<file path="src/rtl/y_integ_pkg.sv">
// ---------------------------------------------------------------------------
// y_integ_pkg
// Shared types for the change-in-Y integration front end.
//   IDX_W / DATA_W : widths of the row/col index and of each delta half.
//                    The record type is built from these, so they are the
//                    single place to change the datapath width.
//   change_rec_t   : one change record {row, col, re, im, last}.
//   disp_state_t   : dispatcher FSM states.
//   is_zero_delta  : true when both halves of the complex delta are zero.
// ---------------------------------------------------------------------------
package y_integ_pkg;

    localparam int IDX_W  = 16;
    localparam int DATA_W = 24;

    typedef struct packed {
        logic [IDX_W-1:0]  row;
        logic [IDX_W-1:0]  col;
        logic [DATA_W-1:0] re;
        logic [DATA_W-1:0] im;
        logic              last;
    } change_rec_t;

    typedef enum logic [1:0] {
        IDLE,
        ISSUE,
        WAIT
    } disp_state_t;

    function automatic logic is_zero_delta(input change_rec_t rec);
        return (rec.re == '0) && (rec.im == '0);
    endfunction

endpackage

</file>
<file path="src/rtl/y_change_dispatcher_fifo.sv">
// ---------------------------------------------------------------------------
// change_fifo
// Synchronous FIFO of change_rec_t records with registered full/empty flags.
// Ports:
//   clock, reset   : rising-edge clock, asynchronous active-high reset
//   push, push_rec : write request and record (ignored while full)
//   pop            : read request (ignored while empty)
//   head           : record at the read pointer (valid while !empty)
//   full, empty    : registered status flags
// DEPTH must be a power of two so the pointers wrap naturally.
// ---------------------------------------------------------------------------
module change_fifo
    import y_integ_pkg::*;
#(
    parameter int DEPTH = 8
) (
    input  logic        clock,
    input  logic        reset,
    input  logic        push,
    input  change_rec_t push_rec,
    input  logic        pop,
    output change_rec_t head,
    output logic        full,
    output logic        empty
);

    localparam int PTR_W = (DEPTH > 1) ? $clog2(DEPTH) : 1;
    localparam int CNT_W = PTR_W + 1;

    change_rec_t      mem [DEPTH];
    logic [PTR_W-1:0] wr_ptr;
    logic [PTR_W-1:0] rd_ptr;
    logic [CNT_W-1:0] count;
    logic             do_push;
    logic             do_pop;

    // Guard both sides here so the dispatcher can never corrupt the queue.
    assign do_push = push & ~full;
    assign do_pop  = pop & ~empty;
    assign head    = mem[rd_ptr];

    // Storage has no reset; only the pointers define which entries are live.
    always_ff @(posedge clock) begin
        if (do_push) begin
            mem[wr_ptr] <= push_rec;
        end
    end

    // Flags are computed from the pre-update count so they are ready as
    // registers on the same edge the count changes. A simultaneous push and
    // pop leaves count and both flags untouched.
    always_ff @(posedge clock or posedge reset) begin
        if (reset) begin
            wr_ptr <= '0;
            rd_ptr <= '0;
            count  <= '0;
            full   <= 1'b0;
            empty  <= 1'b1;
        end else begin
            if (do_push) begin
                wr_ptr <= wr_ptr + 1'b1;
            end
            if (do_pop) begin
                rd_ptr <= rd_ptr + 1'b1;
            end
            case ({do_push, do_pop})
                2'b10: begin
                    count <= count + 1'b1;
                    full  <= (count == CNT_W'(DEPTH - 1));
                    empty <= 1'b0;
                end
                2'b01: begin
                    count <= count - 1'b1;
                    full  <= 1'b0;
                    empty <= (count == CNT_W'(1));
                end
                default: begin
                end
            endcase
        end
    end

endmodule

</file>
<file path="src/rtl/y_change_dispatcher.sv">
// ---------------------------------------------------------------------------
// y_change_dispatcher
// Upstream stage of the change-in-Y integration core. Queues change records
// and hands them to the core one at a time, waiting for the rising edge of
// write_done before issuing the next one.
// Ports:
//   clock, reset            : rising-edge clock, asynchronous active-high reset
//   in_valid / in_ready     : upstream handshake (accept = in_valid & in_ready)
//   in_row, in_col          : Y matrix index of the change
//   in_real, in_img         : complex delta, two's complement
//   in_last                 : record closes a batch
//   out_start               : one-cycle pulse, payload valid, core starts
//   out_row/col/real/img    : registered payload, held until next out_start
//   write_done              : core finished (only the rising edge counts)
//   busy                    : FSM not idle or records still queued
//   batch_done              : one-cycle pulse when a last-flagged record retires
//   disp_count              : records retired normally since reset (wraps)
//   timeout_err             : sticky, core failed to answer in TIMEOUT_CYC
// Optional feature macro: ZERO_SKIP_EN -- records whose delta is zero are
// dropped without being issued to the core (batch_done still honoured).
// ---------------------------------------------------------------------------
module y_change_dispatcher
    import y_integ_pkg::*;
#(
    parameter int DEPTH       = 8,
    parameter int TIMEOUT_CYC = 1024
) (
    input  logic              clock,
    input  logic              reset,
    input  logic              in_valid,
    output logic              in_ready,
    input  logic [IDX_W-1:0]  in_row,
    input  logic [IDX_W-1:0]  in_col,
    input  logic [DATA_W-1:0] in_real,
    input  logic [DATA_W-1:0] in_img,
    input  logic              in_last,
    output logic              out_start,
    output logic [IDX_W-1:0]  out_row,
    output logic [IDX_W-1:0]  out_col,
    output logic [DATA_W-1:0] out_real,
    output logic [DATA_W-1:0] out_img,
    input  logic              write_done,
    output logic              busy,
    output logic              batch_done,
    output logic [15:0]       disp_count,
    output logic              timeout_err
);

    localparam int TIMER_W = (TIMEOUT_CYC > 1) ? $clog2(TIMEOUT_CYC) : 1;

    disp_state_t        state;
    change_rec_t        in_rec;
    change_rec_t        head;
    logic               fifo_full;
    logic               fifo_empty;
    logic               pop;
    logic               wd_q;
    logic               rise;
    logic               cur_last;
    logic [TIMER_W-1:0] timer;

    assign in_rec = '{row: in_row, col: in_col, re: in_real, im: in_img, last: in_last};

    change_fifo #(
        .DEPTH(DEPTH)
    ) u_fifo (
        .clock   (clock),
        .reset   (reset),
        .push    (in_valid),
        .push_rec(in_rec),
        .pop     (pop),
        .head    (head),
        .full    (fifo_full),
        .empty   (fifo_empty)
    );

    // Ready is the registered full flag: a pop in the same cycle does not
    // open a slot early, which keeps in_ready free of combinational paths.
    assign in_ready = ~fifo_full;
    assign busy     = (state != IDLE) | ~fifo_empty;
    assign rise     = write_done & ~wd_q;

    // The head record leaves the queue when it is issued, or, with zero
    // skipping, when it is discarded as a no-op update.
    always_comb begin
        pop = 1'b0;
        if (state == ISSUE) begin
            pop = 1'b1;
        end
`ifdef ZERO_SKIP_EN
        if ((state == IDLE) && !fifo_empty && is_zero_delta(head)) begin
            pop = 1'b1;
        end
`endif
    end

    // Dispatcher FSM. The edge register samples write_done in every state so
    // that a level still high from the previous record, or a rise that lands
    // while we are idle or issuing, never retires the record now waiting.
    always_ff @(posedge clock or posedge reset) begin
        if (reset) begin
            state       <= IDLE;
            wd_q        <= 1'b0;
            out_start   <= 1'b0;
            out_row     <= '0;
            out_col     <= '0;
            out_real    <= '0;
            out_img     <= '0;
            cur_last    <= 1'b0;
            timer       <= '0;
            batch_done  <= 1'b0;
            disp_count  <= '0;
            timeout_err <= 1'b0;
        end else begin
            wd_q       <= write_done;
            out_start  <= 1'b0;
            batch_done <= 1'b0;
            case (state)
                IDLE: begin
                    if (!fifo_empty) begin
`ifdef ZERO_SKIP_EN
                        if (is_zero_delta(head)) begin
                            batch_done <= head.last;
                        end else begin
                            state <= ISSUE;
                        end
`else
                        state <= ISSUE;
`endif
                    end
                end
                ISSUE: begin
`ifdef ZERO_SKIP_EN
                    // A zero record reached after a retire is dropped here;
                    // IDLE then looks at whatever follows it.
                    if (is_zero_delta(head)) begin
                        batch_done <= head.last;
                        state      <= IDLE;
                    end else begin
                        out_start <= 1'b1;
                        out_row   <= head.row;
                        out_col   <= head.col;
                        out_real  <= head.re;
                        out_img   <= head.im;
                        cur_last  <= head.last;
                        timer     <= '0;
                        state     <= WAIT;
                    end
`else
                    out_start <= 1'b1;
                    out_row   <= head.row;
                    out_col   <= head.col;
                    out_real  <= head.re;
                    out_img   <= head.im;
                    cur_last  <= head.last;
                    timer     <= '0;
                    state     <= WAIT;
`endif
                end
                WAIT: begin
                    // A timed-out record is still retired (and still closes
                    // its batch) but is not counted as dispatched.
                    if (rise || (timer == TIMER_W'(TIMEOUT_CYC - 1))) begin
                        if (rise) begin
                            disp_count <= disp_count + 16'd1;
                        end else begin
                            timeout_err <= 1'b1;
                        end
                        batch_done <= cur_last;
                        state      <= fifo_empty ? IDLE : ISSUE;
                    end else begin
                        timer <= timer + 1'b1;
                    end
                end
                default: begin
                    state <= IDLE;
                end
            endcase
        end
    end

endmodule
</file>
<file path="config.mk">
export PLATFORM = ihp-sg13g2
export DESIGN_NAME = y_change_dispatcher
export DESIGN_NICKNAME = d
export VERILOG_FILES = /design/src/rtl/y_integ_pkg.sv /design/src/rtl/y_change_dispatcher_fifo.sv /design/src/rtl/y_change_dispatcher.sv
export SDC_FILE = /design/constraint.sdc
export NUM_CORES = 1
export LEC_CHECK = 0
export CAP_MARGIN = 20
export CORE_MARGIN = 25
export CORE_UTILIZATION = 55
export DETAILED_ROUTE_END_ITERATION = 10
export DONT_BUFFER_PORTS = 1
export HOLD_SLACK_MARGIN = 0.02
export PLACE_DENSITY = 0.73
export REMOVE_ABC_BUFFERS = 1
export SYNTH_ARGS = -nofsm -noshare
export SYNTH_HDL_FRONTEND = slang
export SYNTH_SLANG_ARGS = --single-unit
</file>
<file path="constraint.sdc">
create_clock -name clock -period 3.15 [get_ports clock]
set_input_delay 0.63 -clock clock [delete_from_list [all_inputs] [get_ports clock]]
set_output_delay 0.63 -clock clock [all_outputs]
set_load 0.01 [all_outputs]
</file>
Yosys cells after proc, flatten, opt, wreduce, memory -nomap -nowiden
Memory sizes are Yosys's and may differ from the RTL's. A register that Yosys moved wholly into a read port is not among the register bits. Cells that the tools add are included.

Register bits: 44. RAM bits: 648. Word-level logic and storage cells: 60. Output and inout bits: 101. Memories: 1. Input bits: 85.

Memories: u_fifo.mem (words 8, width 81, rd ports 1, clocked after Yosys merged registers in 1, wr ports 1, line y_change_dispatcher_fifo.sv:30) `change_rec_t mem [DEPTH];`.

$add $sub $neg: 6. Bitwise logic cells: 8. Equal/unequal tests: 10. Reductions and logical operators: 9. Mux-type cells: 14.

Operators with widths (number): case mux 10 bit (2 select lines) (1); adder 16 x 1 -> 16 bit (second input constant) (1); adder 10 x 1 -> 10 bit (second input constant) (1); equality test 10 bit (second input constant) (1); 2-to-1 mux 10 bit (1); case mux 4 bit (2 select lines) (1); adder 3 x 1 -> 3 bit (second input constant) (2); 2-to-1 mux 1 bit (6); inequality test 2 bit (second input constant) (3); case mux 2 bit (3 select lines) (1); AND reduction 3 bit (2); nonzero test 2 bit (3); adder 4 x 1 -> 4 bit (second input constant) (1); equality test 2 x 1 -> 1 bit (second input constant) (2); equality test 2 bit (second input constant) (2); equality test 4 x 1 -> 1 bit (second input constant) (1); equality test 4 x 3 -> 1 bit (second input constant) (1); 2-to-1 mux 2 bit (2); NOT 1 bit (4); case mux 1 bit (2 select lines) (2); AND reduction 2 bit (2); subtractor 4 x 1 -> 4 bit (second input constant) (1); bitwise AND 1 bit (3); zero test 2 bit (1); 2 further kinds (2).

Logic depth before layout (Yosys ltp)
Depth in word-level cells: 5. Mapped depth: 7.

Hierarchy
Synthesis repeated with hierarchy kept, for this count alone.

Cell total of the unflattened synthesis: 2122. Area, all modules: 63199.1 um2.

By module, submodules not included: change_fifo (seq. area each 32332.6 um2, area an instance 55014.3 um2, cells an instance 1811, times used 1); y_change_dispatcher (seq. area each 5535.7 um2, area an instance 8184.7 um2, cells an instance 311, times used 1).

Worst setup path before layout
No wires, ideal clock.

Kind: input to register. Start point: input port in_valid. End point: memory u_fifo.mem[3][10] (netlist bit). Path slack: 1595 ps. Arrival: 1433 ps. Data required time: 3028 ps. Path buffers: 3. Setup time: 122 ps. Stages on the path: 7. Cell sequence: nor2b_2 > buf_8 > nand3_1 > nor2_2 > buf_16 > buf_16 > mux2_1.

Longest elaborated chain between the ends: 3.

Ends and longest elaborated chain: from (decl) (line y_change_dispatcher.sv:30) `input logic in_valid,`; bitwise AND 1 bit (line y_change_dispatcher_fifo.sv:38) `assign do_push = push & ~full;`; 2-to-1 mux 1 bit (line y_change_dispatcher_fifo.sv:44) `if (do_push) begin`; 2-to-1 mux 1 bit (implied by the code) (line y_change_dispatcher_fifo.sv:45) `mem[wr_ptr] <= push_rec;`; to (decl) (line y_change_dispatcher_fifo.sv:30).

No other way between the ends.

Final worst setup path
Start point: input port in_valid. End point: memory u_fifo.mem[5][31] (netlist bit).

Same word-level chain as after synthesis.

==> impl_metrics.ini <==
[final_layout]
layout_common_cells = 773 x dfrbpq_1, 653 x mux2_1, 648 x tiehi, 218 x buf_1, 168 x a21oi_1
nets = 3154
fillers = 4971
multiInputGateArea_sq_mm = 0.0222
syn2layout_area_growth_pct = 14.3
final_common_cell = dfrbpq_1
layout-drive-gt1-share_pct = 6.03
final_core_util_pct = 63.7
antenna_cells = 0
register_area_sq_mm = 0.0379

[clocking]
cts_resized = 0
clockBufferDepth = 3
clk_pin_slew_ps = 20
ctsHoldBuffers = 0
cts_buffers = 114
postCtsSetupBuffers = 0
clk_latency_ps = 350
root_buffer = buf_16
cts_sinks = 773
htree_num_levels = 4
cts_tree = done

[power_and_ir_drop]
switching_share_pct = 21.1
seq_power_share_pct = 53.8
p_per_area_mw_per_mm2 = 558
clock_power_share_pct = 21.9
vdd.ir_drop.worst_v = 0.00661
pwr-share-comb_pct = 24.3
power.internal_mw = 32.0
p_switching_mw = 8.58
leakage_nw = 3160

[global_routing]
grt_use_total_pct = 8.97
overflow = 0
grt_max_degree = 17
antenna_found_initial = 0
grt_pass1_wl_microns = 162000
grt_pass1_vias = 21200

[detailed_routing]
routedWlPerCell_microns = 34.4
vias = 18800
ant_nets = 0
drtIter0Drc = 804
routed_wl_microns = 106000
via_per_inst = 6.11
firstDrtPassIters = 4
wl_metal3_microns = 48700
highest_layer = Metal5
wl_metal2_microns = 57000
dr_wl_metal4_microns = 470
remaining_drc_errors = 0

[placement]
gp_congestion = 0.493
hpwl_microns = 78400
pre_cts_ws_ps = 766
port_buffers = 0

[timing]
tightest_slew_ps = 763
drv_fanout = 1
worst_slack_ps = 1170
drv_slew = 0
timing.fmax_ghz = 0.505
finalSetupViolCount = 0
hold_slack_ps = 289
post-route-period-util_pct = 62.9
hold_viol = 0
slew_headroom_pct = 69.6
final.min_clock_period_ps = 1980
grt_setup_unrepaired = false
clock-skew-final_ps = 8.82

[worst_setup_path]
path_buf_inv = 3
path_cells = nor2b_2, buf_1, nand2_2, nor2_2, buf_1, buf_1, mux2_1
cp-start-kind = input port
crit_type = in2reg
r2r_slack_ps = 1260
path_max_fanout = 8
critical_path_arrival_ps = 2210
cp_data_required_time_ps = 3380
max_stage_delay_ps = 360
end_kind = register
path_delay_family = buffers and inverters
cp_slowest_cell = buf_1
cpMostUsedCell = buf_1

[floorplan]
nWellTaps = 0
start_util_pct = 55.7
fp.coreArea_sq_mm = 0.114
die_y_microns = 390
die_area_sq_mm = 0.152
pin_count = 186
num_rows = 89
dieWidth_microns = 390

[logic_synthesis]
syn_inst = 2301
synth_warnings = 1
synth_area_leaders = dfrbpq_1 60%, mux2_1 19%, mux4_1 9.7%, a21oi_1 2.4%, buf_8 2.3%
synth_cell_types = 34
synth_top_area_share_pct = 59.5
avgSynthCellArea_sq_um = 27.6
synth_seq_cells = 773
synth_largest_area_cell = dfrbpq_1
seq_area_frac_synth_pct = 59.5
synth_top_flop_cell = dfrbpq_1
syn_area_sq_mm = 0.0636

[flow_run]
maxCapViolations = 0

[min_path]
hold_class = reg2reg

[outcome]
violations = max-fanout violations
status = finished, violations left
[per-stage QoR]
| step | TNS [ps] | std cells | area [sq um] | total power [mW] |
|---|---|---|---|---|
| after global routing | 0 | 3083 | 72700 | 42.3 |
| after floorplan | -640680 | 2694 | 64800 | 31.4 |
| after CTS | 0 | 3083 | 72700 | 40.9 |
| after detailed placement | 0 | 2953 | 66900 | 31.9 |
| after global placement | 0 | 2953 | 66900 | 31.5 |
| final | 0 | 3083 | 72700 | 40.6 |
[per-layer routing]
layer	up-vias	track usage [%]
Metal5	-	0
Metal4	4	0
Metal3	107	15.0
Metal2	8753	21.5
Metal1	9979	-
[worst reg2reg max path: cells and delay by family, from the launching register on]
kind,cells,stage delay (ps)
simple gates,2,720
buf+inv,3,650
mux,1,210
flops,1,190
[cell usage after synthesis (4+ instances only)]
cell and n:
nand2_1 9, xnor2_1 23, nor2b_1 83, nor2_1 86, inv_1 14, and4_1 6
a21oi_1 168, buf_4 22, mux4_1 162, mux2_1 653, nand3_1 13, buf_2 48
nor2_2 4, buf_16 9, buf_1 112, buf_8 63, and2_1 7, dfrbpq_1 773
nor3_1 4, nand4_1 12, xor2_1 4
[area by class of cell]
| type | count | area share, % |
|---|---|---|
| sequential | 773 | 52.1 |
| multi-input combinational | 1258 | 30.5 |
| clock buffer | 130 | 8.08 |
| tie | 648 | 6.47 |
| timing repair buffer | 259 | 2.77 |
| inverter | 15 | 0.115 |
[power by group through the flow]
stage	clock (mW)	combinational, mW	sequential (mW)
after floorplan	0	9.75	21.7
after global placement	0	9.67	21.8
after detailed placement	0	9.87	22.0
after CTS	8.96	9.97	21.9
after global routing	9.29	10.7	22.2
final	8.88	9.85	21.8
[path summary, 6_finish.rpt]
path / from / endpoint / cells after the start
setup reg to reg: u_fifo.full / u_fifo.mem[0][56] / 6
hold / removal: u_fifo.count[3] / u_fifo.count[3] / 1
hold reg to reg: u_fifo.count[3] / u_fifo.count[3] / 1
setup / recovery: in_valid / u_fifo.mem[5][31] / 7
max in group asynchronous: reset / out_real[14] / 4
min in group asynchronous: reset / out_real[22] / 1
[logic make-up after synthesis]
| logic type | after synthesis | share of synthesized area (%) |
|---|---|---|
| XOR/XNOR | 27 | 0.616 |
| AND/OR/NAND/NOR | 241 | 3.40 |
| multiplexers | 815 | 28.3 |
| other | 1 | 0.0114 |
| buffers and inverters | 269 | 5.57 |
| flip-flops | 773 | 59.5 |
| AO/OA/AOI/OAI | 175 | 2.53 |
[sequential cells by signal, summed over array words and instances, names as in the netlist]
| register | cells |
|---|---|
| batch_done | 1 |
| cur_last | 1 |
| disp_count | 16 |
| out_col | 16 |
| out_img | 24 |
| out_real | 24 |
| out_row | 16 |
| out_start | 1 |
| state | 2 |
| timeout_err | 1 |
| timer | 10 |
| u_fifo.count | 4 |
| u_fifo.empty | 1 |
| u_fifo.full | 1 |
| u_fifo.mem | 648 |
| u_fifo.rd_ptr | 3 |
| u_fifo.wr_ptr | 3 |
| wd_q | 1 |
(Power assumes the default switching activity.)
